**src/rtl/led_pattern_gen_if.sv**
```systemverilog
// rtl/led_pattern_gen_if.sv - control/status bundle between mode logic and the LED pattern engine
// Optional brightness input exists only when LED_PWM_EN is defined.
interface led_pattern_gen_if #(
  parameter int LED_W    = 8,
  parameter int PWM_BITS = 4
);
  logic [2:0]       mode;
  logic [1:0]       speed;
  logic             pause;
  logic             load;
  logic [LED_W-1:0] pattern_in;
  logic [LED_W-1:0] led;
  logic             tick;
`ifdef LED_PWM_EN
  logic [PWM_BITS-1:0] bright;

  modport master (output mode, speed, pause, load, pattern_in, bright, input led, tick);
  modport slave  (input mode, speed, pause, load, pattern_in, bright, output led, tick);
`else
  modport master (output mode, speed, pause, load, pattern_in, input led, tick);
  modport slave  (input mode, speed, pause, load, pattern_in, output led, tick);
`endif
endinterface

```
**src/rtl/led_pattern_gen.sv**
```systemverilog
// rtl/led_pattern_gen.sv - configurable LED pattern engine (static/rotate/bounce/blink/bar)
// Define LED_PWM_EN to add brightness gating through a free-running PWM counter.
module led_pattern_gen #(
  parameter int               LED_W      = 8,
  parameter int               CLK_FREQ   = 50000000,
  parameter int               STEP_HZ    = 10,
  parameter logic [LED_W-1:0] RESET_PAT  = LED_W'(8'b1110_0111),
  parameter bit               ACTIVE_LOW = 1'b0,
  parameter int               PWM_BITS   = 4
) (
  input logic              clk,
  input logic              rst_n,
  led_pattern_gen_if.slave bus
);
  localparam int BASE_PERIOD = CLK_FREQ / STEP_HZ;
  localparam int TW          = $clog2(BASE_PERIOD + 1);
  localparam int PW          = $clog2(LED_W);
  localparam int BW          = $clog2(LED_W + 1);

  localparam logic [2:0] M_STATIC = 3'd0;
  localparam logic [2:0] M_ROTL   = 3'd1;
  localparam logic [2:0] M_ROTR   = 3'd2;
  localparam logic [2:0] M_BOUNCE = 3'd3;
  localparam logic [2:0] M_BLINK  = 3'd4;
  localparam logic [2:0] M_BAR    = 3'd5;

  localparam logic [TW-1:0] BASE_P  = TW'(BASE_PERIOD);
  localparam logic [PW-1:0] POS_MAX = PW'(LED_W - 1);
  localparam logic [BW-1:0] BAR_MAX = BW'(LED_W);

  logic [TW-1:0]    timer_q, timer_d;
  logic [LED_W-1:0] base_q, base_d;
  logic [LED_W-1:0] work_q, work_d;
  logic [PW-1:0]    pos_q, pos_d;
  logic             dir_down_q, dir_down_d;
  logic [BW-1:0]    bar_q, bar_d;
  logic             phase_q, phase_d;
  logic [2:0]       mode_q, mode_d;
  logic [LED_W-1:0] led_q, led_d;
  logic             tick_q, tick_d;

  logic [TW-1:0]    shifted, period;
  logic             wrap, mode_chg;
  logic [LED_W-1:0] lit, gated;

  always_comb begin
    shifted = BASE_P >> bus.speed;
    period  = (shifted == '0) ? TW'(1) : shifted;
  end

  // >= rather than == so a speed-up with the timer already past the new end wraps at once
  assign wrap     = !bus.pause && (timer_q >= period - TW'(1));
  assign mode_chg = (bus.mode != mode_q);

  always_comb begin
    timer_d    = timer_q;
    base_d     = base_q;
    work_d     = work_q;
    pos_d      = pos_q;
    dir_down_d = dir_down_q;
    bar_d      = bar_q;
    phase_d    = phase_q;
    mode_d     = mode_q;
    tick_d     = 1'b0;
    if (bus.load || mode_chg) begin
      mode_d     = bus.mode;
      work_d     = bus.load ? bus.pattern_in : base_q;
      base_d     = bus.load ? bus.pattern_in : base_q;
      timer_d    = '0;
      pos_d      = '0;
      dir_down_d = 1'b0;
      bar_d      = '0;
      phase_d    = 1'b1;
    end else if (wrap) begin
      timer_d = '0;
      tick_d  = 1'b1;
      case (mode_q)
        M_ROTL: work_d = {work_q[LED_W-2:0], work_q[LED_W-1]};
        M_ROTR: work_d = {work_q[0], work_q[LED_W-1:1]};
        M_BOUNCE: begin
          // Turn around on the endpoint itself so neither end is shown twice
          if (!dir_down_q) begin
            if (pos_q == POS_MAX) begin
              dir_down_d = 1'b1;
              pos_d      = pos_q - PW'(1);
            end else begin
              pos_d = pos_q + PW'(1);
            end
          end else begin
            if (pos_q == '0) begin
              dir_down_d = 1'b0;
              pos_d      = PW'(1);
            end else begin
              pos_d = pos_q - PW'(1);
            end
          end
        end
        M_BLINK: phase_d = !phase_q;
        M_BAR:   bar_d   = (bar_q == BAR_MAX) ? '0 : bar_q + BW'(1);
        default: ;
      endcase
    end else if (!bus.pause) begin
      timer_d = timer_q + TW'(1);
    end
  end

  // Display is derived from next state so led lands on the same edge as the update
  always_comb begin
    lit = '0;
    case (mode_d)
      M_STATIC, M_ROTL, M_ROTR: lit = work_d;
      M_BOUNCE: lit[pos_d] = 1'b1;
      M_BLINK:  lit = phase_d ? base_d : '0;
      M_BAR: begin
        for (int i = 0; i < LED_W; i++) begin
          lit[i] = (i < int'(bar_d));
        end
      end
      default: lit = '0;
    endcase
  end

`ifdef LED_PWM_EN
  logic [PWM_BITS-1:0] pwm_cnt_q, pwm_cnt_d;
  logic                pwm_on;

  assign pwm_cnt_d = pwm_cnt_q + PWM_BITS'(1);
  assign pwm_on    = (pwm_cnt_d < bus.bright) || (&bus.bright);
  assign gated     = lit & {LED_W{pwm_on}};

  always_ff @(posedge clk or negedge rst_n) begin
    if (!rst_n) pwm_cnt_q <= '0;
    else        pwm_cnt_q <= pwm_cnt_d;
  end
`else
  assign gated = lit;
`endif

  assign led_d = ACTIVE_LOW ? ~gated : gated;

  always_ff @(posedge clk or negedge rst_n) begin
    if (!rst_n) begin
      timer_q    <= '0;
      base_q     <= RESET_PAT;
      work_q     <= RESET_PAT;
      pos_q      <= '0;
      dir_down_q <= 1'b0;
      bar_q      <= '0;
      phase_q    <= 1'b1;
      mode_q     <= M_STATIC;
      led_q      <= ACTIVE_LOW ? ~RESET_PAT : RESET_PAT;
      tick_q     <= 1'b0;
    end else begin
      timer_q    <= timer_d;
      base_q     <= base_d;
      work_q     <= work_d;
      pos_q      <= pos_d;
      dir_down_q <= dir_down_d;
      bar_q      <= bar_d;
      phase_q    <= phase_d;
      mode_q     <= mode_d;
      led_q      <= led_d;
      tick_q     <= tick_d;
    end
  end

  assign bus.led  = led_q;
  assign bus.tick = tick_q;
endmodule

```
**src/flat_wrapper.sv**
```systemverilog
// flat-port wrapper written by rule: the top's interface ports become plain ports
module led_pattern_gen_flat 
#(
  parameter int               LED_W      = 8,
  parameter int               CLK_FREQ   = 50000000,
  parameter int               STEP_HZ    = 10,
  parameter logic [LED_W-1:0] RESET_PAT  = LED_W'(8'b1110_0111),
  parameter bit               ACTIVE_LOW = 1'b0,
  parameter int               PWM_BITS   = 4
)
  (clk, rst_n, bus_mode, bus_speed, bus_pause, bus_load, bus_pattern_in, bus_led, bus_tick);
  led_pattern_gen_if #(.LED_W(LED_W), .PWM_BITS(PWM_BITS)) bus_i ();
  input logic clk;
  input logic rst_n;
  input wire logic [$bits(bus_i.mode)-1:0] bus_mode;
  input wire logic [$bits(bus_i.speed)-1:0] bus_speed;
  input wire logic [$bits(bus_i.pause)-1:0] bus_pause;
  input wire logic [$bits(bus_i.load)-1:0] bus_load;
  input wire logic [$bits(bus_i.pattern_in)-1:0] bus_pattern_in;
  output wire logic [$bits(bus_i.led)-1:0] bus_led;
  output wire logic [$bits(bus_i.tick)-1:0] bus_tick;
  assign bus_i.mode = bus_mode;
  assign bus_i.speed = bus_speed;
  assign bus_i.pause = bus_pause;
  assign bus_i.load = bus_load;
  assign bus_i.pattern_in = bus_pattern_in;
  assign bus_led = bus_i.led;
  assign bus_tick = bus_i.tick;
  led_pattern_gen #(.LED_W(LED_W), .CLK_FREQ(CLK_FREQ), .STEP_HZ(STEP_HZ), .RESET_PAT(RESET_PAT), .ACTIVE_LOW(ACTIVE_LOW), .PWM_BITS(PWM_BITS)) u_core (.clk(clk), .rst_n(rst_n), .bus(bus_i));
endmodule
```
**config.mk**
```make
export PLATFORM = ihp-sg13g2
export DESIGN_NAME = led_pattern_gen_flat
export DESIGN_NICKNAME = d
export VERILOG_FILES = /design/src/rtl/led_pattern_gen_if.sv /design/src/rtl/led_pattern_gen.sv /design/src/flat_wrapper.sv
export SDC_FILE = /design/constraint.sdc
export NUM_CORES = 1
export LEC_CHECK = 0
export BUFFER_PORTS_ARGS = -buffer_cell sg13g2_buf_2
export CORE_MARGIN = 22
export CORE_UTILIZATION = 55
export CTS_BUF_LIST = sg13g2_buf_16
export CTS_CLUSTER_DIAMETER = 100
export CTS_CLUSTER_SIZE = 4
export DETAILED_ROUTE_END_ITERATION = 10
export PLACE_DENSITY = 0.75
export SLEW_MARGIN = 20
export SYNTH_ARGS = -nofsm -noshare
export SYNTH_HDL_FRONTEND = slang
export SYNTH_SLANG_ARGS = --single-unit
export TNS_END_PERCENT = 30
```
**constraint.sdc**
```tcl
create_clock -name clk -period 2.1 [get_ports clk]
set_input_delay 0.105 -clock clk [delete_from_list [all_inputs] [get_ports clk]]
set_output_delay 0.105 -clock clk [all_outputs]
set_load 0.005 [all_outputs]
```
==> impl_metrics.yaml, run 1 <==
outcome:
  status: "finished with violations"
  violations: "max-fanout violations"
placement:
  placed_cell_area_um2: 7690
  dp_hpwl_mm: 11.3
  place_ws_ns: 0.0755
  gp_congestion: 0.519
  io_buffers: 25
yosys:
  synth_commonest_cells: "60 x dfrbpq_1, 49 x nor2_1, 48 x o21ai_1, 45 x inv_1, 45 x nand2_1"
  yosys.area_share.simple_pct: 29.1
  synth.area.mux_share_pct: 2.41
  seq_area_frac_synth_pct: 39.1
  syn_area_um2: 7520
  ys_ff_latch: 60
  syn_nets: 551
  synth.avg_cell_area_um2: 14.1
  synthFlopType: "dfrbpq_1"
  netlist.area_leader.share_pct: 39.1
  yosysMostFrequentCell: "dfrbpq_1"
  synth_area_leaders: "dfrbpq_1 39%, o21ai_1 5.8%, nor2_1 4.7%"
  yosys.area.top_type: "dfrbpq_1"
  ys_warn_count: 1
  synth_comb_area_leader: "simple AND/OR/NAND/NOR gates"
  synthXorXnorAreaFrac_pct: 5.02
  synth-compound-area-share_pct: 15.9
  synth_cell_types: 35
  syn_inst: 534
grt:
  grtUsageTotal_pct: 7.84
  grt_pass1_wl_mm: 23.6
  grt_pass1_vias: 3826
  grt_overflow_total: 0
  grt_antenna_before_repair: 0
  grt_max_degree: 17
detailed_routing:
  finalWirelength_mm: 14.9
  wl_per_cell_um: 25.2
  drt_iter0_markers: 216
  vias: 4021
  first_pass_iters: 4
  vias_per_cell: 6.82
  ant_nets: 0
  drc: 0
clock_tree:
  clock_path_buffers: 2
  tritoncts: "done"
  cts_made_buffers: 17
  clkSinkCount: 60
  clkTransAtPathRegs_ns: 0.02
  cts-root-buf: "buf_16"
  clkLatencyLatePin_ns: 0.22
  cts_max_level: 4
final_layout:
  drive_above_1_share_pct: 11.2
  area_delta_synth_final_pct: 14.1
  finish.instance_area_um2: 8580
  nNetsFinal: 605
  nFillCells: 658
  diodes: 0
sta:
  slew_headroom_pct: 85.8
  fin_ws_ns: 0.107
  hold_viol_final: 0
  skew_ns: 0.00862
  slew_viol_final: 0
  fin_crit_sh_pct: 94.9
  max_freq_mhz: 502
  worst_pin_slew_ns: 0.356
  fanout_violations: 1
  setup_violations: 0
  rsz0062_at_grt: "yes"
  period_needed_ns: 1.99
floorplan:
  n_tap_cell: 0
  die_height_um: 161
  initial_core_util_pct: 56.9
  dieArea_um2: 25900
  rows: 30
  coreArea_um2: 13200
  io_pins: 26
  die_w_um: 161
worst_setup_path:
  path_max_fanout: 8
  end_kind: "flop"
  cp_data_arrival_time_ns: 2.09
  crit_required_ns: 2.20
  worstSetupPathType: "reg2reg"
  critPathLaunchType: "flop"
power:
  max-vdd-ir-drop_mv: 6.71
  power_density_nw_per_um2: 396
  leakage_nw: 343
hold_path:
  hold_class: "in2reg"
job:
  drv_cap: 0
## flip-flops by register name, indices dropped and copies added (netlist names)
signal / flops
u_core.pos_q: 3
u_core.dir_down_q: 1
u_core.timer_q: 23
u_core.bus.tick: 1
u_core.base_q: 8
u_core.bar_q: 4
u_core.work_q: 8
u_core.mode_q: 3
u_core.bus.led: 8
u_core.phase_q: 1
## area by class of cell
| cell class | count | area (um2) | share of cell area [%] |
|---|---|---|---|
| Timing Repair Buffer | 74 | 597 | 6.96 |
| Clock inverter | 4 | 21.8 | 0.254 |
| Sequential cell | 60 | 2940 | 34.3 |
| Clock buffer | 17 | 771 | 8.99 |
| Multi-Input combinational cell | 388 | 3990 | 46.5 |
| Inverter | 47 | 259 | 3.02 |
## placed cells by master (no fill, tap or decap), types with 4 or more instances in the layout
cell	instances
dfrbpq_1	60
inv_1	49
o21ai_1	48
nor2_1	48
buf_1	45
nand2_1	43
a21oi_1	35
buf_2	28
nand3_1	24
nand2b_1	18
buf_16	17
nor3_1	15
xnor2_1	15
a221oi_1	14
and2_1	11
nor4_1	11
xor2_1	11
a22oi_1	10
mux2_1	10
or2_1	8
nor2b_1	8
nand4_1	8
and4_1	7
a21o_1	7
nor4_2	7
and3_1	5
or3_1	5
nand3b_1	4
or4_1	4
## stage by stage
step           cells  TNS [ns]  utilization (%)  hold WS (ns)  power [mW]
6_report         590         0             64.9        0.0241        3.40
5_1_grt          590   -0.0714             64.9       0.00786        3.48
4_1_cts          585         0             64.3       0.00329        3.41
3_5_place_dp     563         0             58.1         0.229        1.80
3_3_place_gp     563         0             58.1         0.231        1.80
2_1_floorplan    534         0                -         0.137        1.73
## timing repair
item | 4_1_cts | 5_1_grt
hold endpoints to repair | 1 | 0
endpoints found under the setup margin | 0 | 8
hold buffers | 1 | 0
setup buffers | 0 | 5
resized for setup | 0 | 6
## worst max-delay path, cell delays in order, from the launching register on
cell and delay, ns:
dfrbpq_1 0.25, inv_1 0.11, a221oi_1 0.17, o21ai_1 0.08, o21ai_1 0.23, nor2_2 0.14, a21oi_2 0.17, mux2_1 0.22
a21oi_2 0.19, a22oi_1 0.19, and3_1 0.12
## worst paths after layout
kind	from	end	slack, ns	cells past startpoint
max	u_core.timer_q[17]$_DFFE_PN0P_	u_core.bus.led[6]$_DFF_PN1_	0.11	10
min	bus_mode[2]	u_core.mode_q[2]$_DFF_PN0_	0.02	1
max reg2reg	u_core.timer_q[17]$_DFFE_PN0P_	u_core.bus.led[6]$_DFF_PN1_	0.11	10
min reg2reg	u_core.pos_q[0]$_DFF_PN0_	u_core.dir_down_q$_DFFE_PN0P_	0.33	2
max in group asynchronous	rst_n	u_core.work_q[0]$_DFF_PN1_	1.33	4
min in group asynchronous	rst_n	u_core.bar_q[3]$_DFF_PN0_	0.12	1
## power breakdown
group          total (mW)  internal [mW]  switching [mW]
clock network        1.60           1.17           0.428
registers            1.61           1.59          0.0174
logic               0.188         0.0728           0.115
total                3.40           2.84           0.561
## per-layer routing
layer	track usage (%)	vias up	wire length (um)
Metal1	-	1995	-
Metal2	19.7	1829	7350
Metal3	12.4	194	6610
Metal4	0.123	3	881
Metal5	0	-	11
## cells by family after synthesis
| logic type | count (synthesis) |
|---|---|
| AOI/OAI and AO/OA | 117 |
| DFF | 60 |
| xor gates and xnor gates | 26 |
| muxes | 10 |
| and+or+nand+nor | 235 |
| buffers and inverters | 86 |
Power figures use the tool's default switching activity.
==> inputs of run 2 (changes only) <==
- ABC_AREA: unset -> 1
- clock period: 2.1 -> 2.4 ns (I/O delays scaled with it)
==> run 2 against run 1 <==
  * The run still ends with max-fanout violations unresolved
  * Sequential power decreased by 12%
  * Total power decreased by 13%
  * Critical path depth grew 14
  * Non-clock buffer count fell by 22
  * Clock skew is essentially flat
  * Via count fell by 17%
  * Maximum frequency down 7.3%
  * Clock-buffer cell count unchanged
  * Synthesized cell count fell by 7.1%
  * Combinational power shrank 18%
  * Critical endpoint is now u_core.timer_q[15]$_DFFE_PN0P_
  * Largest power group unchanged
==> impl_metrics.yaml, run 2 <==
outcome:
  status: "finished with violations"
  violations: "max-fanout violations"
sta:
  worst_pin_slew_ns: 0.398
  slew_headroom_pct: 84.1
  fanout_violations: 1
  slew_viol_final: 0
  period_needed_ns: 2.15
  fin_crit_sh_pct: 89.6
  setup_violations: 0
  hold_viol_final: 0
  skew_ns: 0.00904
  fin_ws_ns: 0.250
  max_freq_mhz: 465
yosys:
  syn_nets: 513
  synth_commonest_cells: "84 x nand2_1, 77 x nor2_1, 69 x inv_1, 60 x dfrbpq_1, 37 x nor3_1"
  syn_area_um2: 6570
  synth.avg_cell_area_um2: 13.2
  ys_ff_latch: 60
  ys_warn_count: 1
  yosysMostFrequentCell: "nand2_1"
  synthFlopType: "dfrbpq_1"
  synth_area_leaders: "dfrbpq_1 45%, nand2_1 9.3%, nor2_1 8.5%"
  seq_area_frac_synth_pct: 44.8
  yosys.area.top_type: "dfrbpq_1"
  synth_cell_types: 31
  netlist.area_leader.share_pct: 44.8
  syn_inst: 496
clock_tree:
  cts_made_buffers: 17
  cts_max_level: 4
  clkTransAtPathRegs_ns: 0.02
  clock_path_buffers: 2
  tritoncts: "done"
  clkLatencyLatePin_ns: 0.21
  clkSinkCount: 60
  cts-root-buf: "buf_16"
final_layout:
  drive_above_1_share_pct: 13.4
  area_delta_synth_final_pct: 16.6
  regMostFlops: "u_core.timer_q"
  final_common_cell: "nand2_1"
  diodes: 0
  nNetsFinal: 573
  fin_util_pct: 66.4
  largest_reg_flops: 23
  layout_common_cells: "83 x nand2_1, 77 x nor2_1, 72 x inv_1"
power:
  power_density_nw_per_um2: 386
  max-vdd-ir-drop_mv: 5.66
  leakage_nw: 292
floorplan:
  die_height_um: 153
  rows: 28
  initial_core_util_pct: 56.9
  coreArea_um2: 11500
  dieArea_um2: 23500
  die_w_um: 153
  io_pins: 26
  n_tap_cell: 0
grt:
  grtUsageTotal_pct: 7.39
  grt_overflow_total: 0
  grt_max_degree: 17
  grt_antenna_before_repair: 0
  grt_pass1_vias: 3410
  grt_pass1_wl_mm: 19.9
detailed_routing:
  first_pass_iters: 4
  metal3WireLength_mm: 5.91
  wl_per_cell_um: 21.9
  ant_nets: 0
  vias_per_cell: 6.00
  drt_iter0_markers: 180
  top_layer: "Metal5"
  drc: 0
  metal2_length_mm: 5.91
  vias: 3349
  wl_metal4_um: 380
  finalWirelength_mm: 12.2
hold_path:
  hold_class: "in2reg"
worst_setup_path:
  end_kind: "flop"
  worstSetupPathType: "reg2reg"
  crit_required_ns: 2.49
  cp_data_arrival_time_ns: 2.24
  path_max_fanout: 8
  critPathLaunchType: "flop"
placement:
  gp_congestion: 0.511
  place_ws_ns: 0.211
  dp_hpwl_mm: 9.51
  io_buffers: 25
job:
  drv_cap: 0
-- run 2: where the power goes --
group,total (mW),switching (mW),internal (mW)
Combinational,0.155,0.0979,0.0569
Sequential,1.41,0.0142,1.39
Clock,1.39,0.370,1.02
Total,2.96,0.482,2.47
-- run 2: cell type report --
class | instances | area, um2
Fill cell | 569 | 3880
Timing Repair Buffer | 52 | 426
Inverter | 75 | 435
Sequential cell | 60 | 2940
Clock inverter | 4 | 21.8
Clock buffer | 17 | 771
Multi-Input combinational cell | 350 | 3060
-- run 2: metrics by stage --
| stage | hold WS (ns) | std cells | TNS [ns] | cell area (um2) | power (mW) |
|---|---|---|---|---|---|
| 3_5_place_dp | 0.244 | 533 | 0 | 6830 | 1.57 |
| 3_3_place_gp | 0.242 | 533 | 0 | 6830 | 1.57 |
| 5_1_grt | 0.0261 | 558 | -0.00894 | 7660 | 3.03 |
| 2_1_floorplan | 0.152 | 496 | 0 | 6570 | 1.51 |
| 6_report | 0.0287 | 558 | 0 | 7660 | 2.96 |
| 4_1_cts | 0.0155 | 554 | 0 | 7620 | 2.97 |
-- run 2: worst paths after layout --
path                                                from                              to  slack (ns)  cells past startpoint
max in group asynchronous                          rst_n       u_core.bus.tick$_DFF_PN0_        1.56                      4
min                                          bus_mode[0]      u_core.mode_q[0]$_DFF_PN0_        0.03                      1
max                        u_core.timer_q[1]$_DFFE_PN0P_  u_core.timer_q[15]$_DFFE_PN0P_        0.25                     24
min in group asynchronous                          rst_n      u_core.work_q[0]$_DFF_PN1_        0.12                      1
min reg2reg                   u_core.base_q[2]$_DFF_PN1_      u_core.base_q[2]$_DFF_PN1_        0.29                      2
max reg2reg                u_core.timer_q[1]$_DFFE_PN0P_  u_core.timer_q[15]$_DFFE_PN0P_        0.25                     24
-- run 2: what timing repair did --
action,in CTS,in global routing
setup endpoints to repair,0,2
setup buffers,0,4
hold buffers,0,0
gates resized for setup,0,2
-- run 2: metal layers --
metal | up-vias | GRT usage [%]
Metal3 | 90 | 12.7
Metal1 | 1762 | -
Metal5 | - | 0
Metal4 | 2 | 0.234
Metal2 | 1495 | 17.2
-- run 2: logic make-up after synthesis --
family / share of synthesized area, %
xor gates and xnor gates: 1.33
muxes: 0.553
buffers and inverters: 8.65
and+or+nand+nor: 34.5
AOI/OAI and AO/OA: 10.2
DFF: 44.8
-- run 2: critical path, stage by stage, from the launching register on --
cell	delay [ns]
dfrbpq_1	0.19
nand3_1	0.12
buf_1	0.10
nor2_1	0.07
nand2_1	0.05
nand2_1	0.04
nand2_1	0.05
nand2_1	0.04
nand2_1	0.05
nand2_1	0.04
nand2_1	0.04
nand2_1	0.04
nand2_1	0.05
nand2_1	0.05
nand2_2	0.05
nand2_2	0.04
nand2_2	0.06
nand2_2	0.05
nand2_2	0.12
nand2_1	0.08
buf_1	0.16
buf_1	0.16
buf_1	0.16
buf_1	0.18
nor3_1	0.06
==> inputs of run 3 (changes only) <==
- ABC_AREA: 1 -> unset
- BUFFER_PORTS_ARGS: -buffer_cell sg13g2_buf_2 -> unset
- DONT_BUFFER_PORTS: unset -> 1
- PLACE_DENSITY: 0.75 -> 0.72
==> run 3 against run 2 <==
  * The run still ends with max-fanout violations unresolved
  * Total power is 0.94% lower
  * Clock power hardly changed
  * Setup slack better by 0.087 ns
  * Utilization is 4.8 points lower
  * Maximum frequency is 4.2% higher
  * Critical path depth is 12 lower
  * Cell count is 3.0% lower
  * Global-route usage is 0.26 points higher
  * Clock-buffer cell count stayed put
  * First-iteration DRC count is 53% higher
  * Flip-flop and latch count stayed put
  * Critical endpoint is now u_core.bus.led[1]$_DFF_PN1_
==> impl_metrics.yaml, run 3 (synthesis results as in run 1) <==
outcome:
  status: "finished with violations"
  violations: "max-fanout violations"
grt:
  grt_pass1_wl_mm: 22.7
  grt_overflow_total: 0
  grtUsageTotal_pct: 7.66
  grt_antenna_before_repair: 0
  grt_pass1_vias: 3583
  grt_max_degree: 61
worst_setup_path:
  cp_data_arrival_time_ns: 2.13
  worstSetupPathType: "reg2reg"
  end_kind: "flop"
  worstSetupStartpoint: "u_core.timer_q[19]$_DFFE_PN0P_"
  critPathLaunchType: "flop"
  path_max_fanout: 6
  crit_required_ns: 2.47
  reg2reg_depth: 12
  reg2reg_from: "u_core.timer_q[19]$_DFFE_PN0P_"
job:
  drv_cap: 0
detailed_routing:
  first_pass_iters: 5
  finalWirelength_mm: 14.1
  drt_iter0_markers: 276
  vias: 3818
  ant_nets: 0
  drc: 0
  wl_per_cell_um: 26.1
  vias_per_cell: 7.06
clock_tree:
  cts-root-buf: "buf_16"
  clkLatencyLatePin_ns: 0.22
  cts_max_level: 4
  tritoncts: "done"
  clkSinkCount: 60
  cts_made_buffers: 17
  clock_path_buffers: 2
  cts_setup_buffers: 0
  clkTransAtPathRegs_ns: 0.02
floorplan:
  io_pins: 26
  n_tap_cell: 0
  rows: 30
  initial_core_util_pct: 56.9
  die_w_um: 161
  die_height_um: 161
  dieArea_um2: 25900
  coreArea_um2: 13200
placement:
  gp_congestion: 0.516
  io_buffers: 0
  dp_hpwl_mm: 10.3
sta:
  hold_viol_final: 0
  fin_crit_sh_pct: 86.0
  worst_pin_slew_ns: 0.359
  fin_tns_setup_ns: 0
  setup_violations: 0
  period_needed_ns: 2.06
  slew_headroom_pct: 85.7
  max_freq_mhz: 485
  skew_ns: 0.0198
  fanout_violations: 1
  rsz0062_at_grt: "no"
  slew_viol_final: 0
  hold_slack_ns: 0.0129
final_layout:
  diodes: 0
  nFillCells: 686
  drive_above_1_share_pct: 5.91
  regMostFlops: "u_core.timer_q"
  layout_common_cells: "60 x dfrbpq_1, 49 x inv_1, 49 x nor2_1"
  largest_reg_flops: 23
  area_delta_synth_final_pct: 8.35
  final_common_cell: "dfrbpq_1"
  nNetsFinal: 556
power:
  clockPowerShare_pct: 48.0
  max-vdd-ir-drop_mv: 5.13
  seqPwrFrac_pct: 48.1
  p_int_mw: 2.47
  p_comb_share_pct: 3.9
  power.switching_uw: 462
  swShare_pct: 15.8
  leakage_nw: 363
  power_density_nw_per_um2: 359
hold_path:
  hold_class: "in2async"
run 3: cell count changes in the layout (fill, tap and decap cells not counted), moves of 8 or more:
cell / previous run / this run
buf_2: 27 / 0
nand2_2: 12 / 0
o21ai_1: 22 / 48
nor2_1: 77 / 49
a221oi_1: 2 / 14
inv_1: 72 / 49
mux2_1: 2 / 10
nor4_1: 2 / 14
xor2_1: 0 / 11
nand2_1: 83 / 45
and2_1: 1 / 11
xnor2_1: 6 / 15
nor3_1: 37 / 15
run 3: final cells by class:
type | count | area [um2] | area share [%]
multi-input combinational | 388 | 3950 | 48.5
sequential | 60 | 2940 | 36.1
clock buffer | 17 | 771 | 9.46
inverter | 47 | 259 | 3.18
timing repair buffer | 25 | 209 | 2.56
clock inverter | 4 | 21.8 | 0.267
run 3: power by group through the flow:
stage | registers [mW] | logic [mW] | clock network, mW
6_report | 1.41 | 0.115 | 1.40
2_1_floorplan | 1.41 | 0.0984 | 0
4_1_cts | 1.41 | 0.115 | 1.43
3_3_place_gp | 1.42 | 0.108 | 0
5_1_grt | 1.41 | 0.128 | 1.47
3_5_place_dp | 1.42 | 0.110 | 0
run 3: metrics by stage:
stage / total power, mW / cells / worst slack [ns] / instance area [um2] / util, %
floorplan: 1.51 / 534 / 0.756 / 7520 / -
global placement: 1.53 / 517 / 0.417 / 7310 / 55.2
detailed placement: 1.53 / 517 / 0.357 / 7310 / 55.2
CTS: 2.95 / 541 / 0.349 / 8150 / 61.6
global route: 3.00 / 541 / 0.0714 / 8150 / 61.6
finish: 2.93 / 541 / 0.337 / 8150 / 61.6
run 3: layer usage:
| metal | routed length, um | part of all wire, % | global-route usage [%] |
|---|---|---|---|
| Metal5 | 16 | 0.11 | 0 |
| Metal4 | 723 | 5.1 | 0 |
| Metal3 | 6290 | 45 | 11.7 |
| Metal2 | 7090 | 50 | 19.9 |
run 3: worst max-delay path, stage by stage (launching register included):
cell,delay [ns]
dfrbpq_1,0.20
buf_1,0.12
nand2b_1,0.10
o21ai_1,0.12
a221oi_1,0.10
o21ai_1,0.23
o21ai_1,0.16
a21oi_2,0.15
buf_1,0.17
o21ai_1,0.11
a221oi_1,0.22
nor2_1,0.10
nor4_2,0.15
run 3: path summary, 6_finish.rpt:
check	endpoint	slack [ns]
min	u_core.bar_q[1]$_DFF_PN0_	0.01
min reg2reg	u_core.timer_q[21]$_DFFE_PN0P_	0.31
max	u_core.bus.led[1]$_DFF_PN1_	0.34
min in group clk	u_core.base_q[6]$_DFF_PN1_	0.07
max in group asynchronous	u_core.bus.led[1]$_DFF_PN1_	2.34
max reg2reg	u_core.bus.led[1]$_DFF_PN1_	0.34
run 3: timing repair:
action,CTS,global route
setup endpoints to repair,0,0
hold endpoints to repair,3,0
gates resized for setup,0,0
hold buffers,3,0
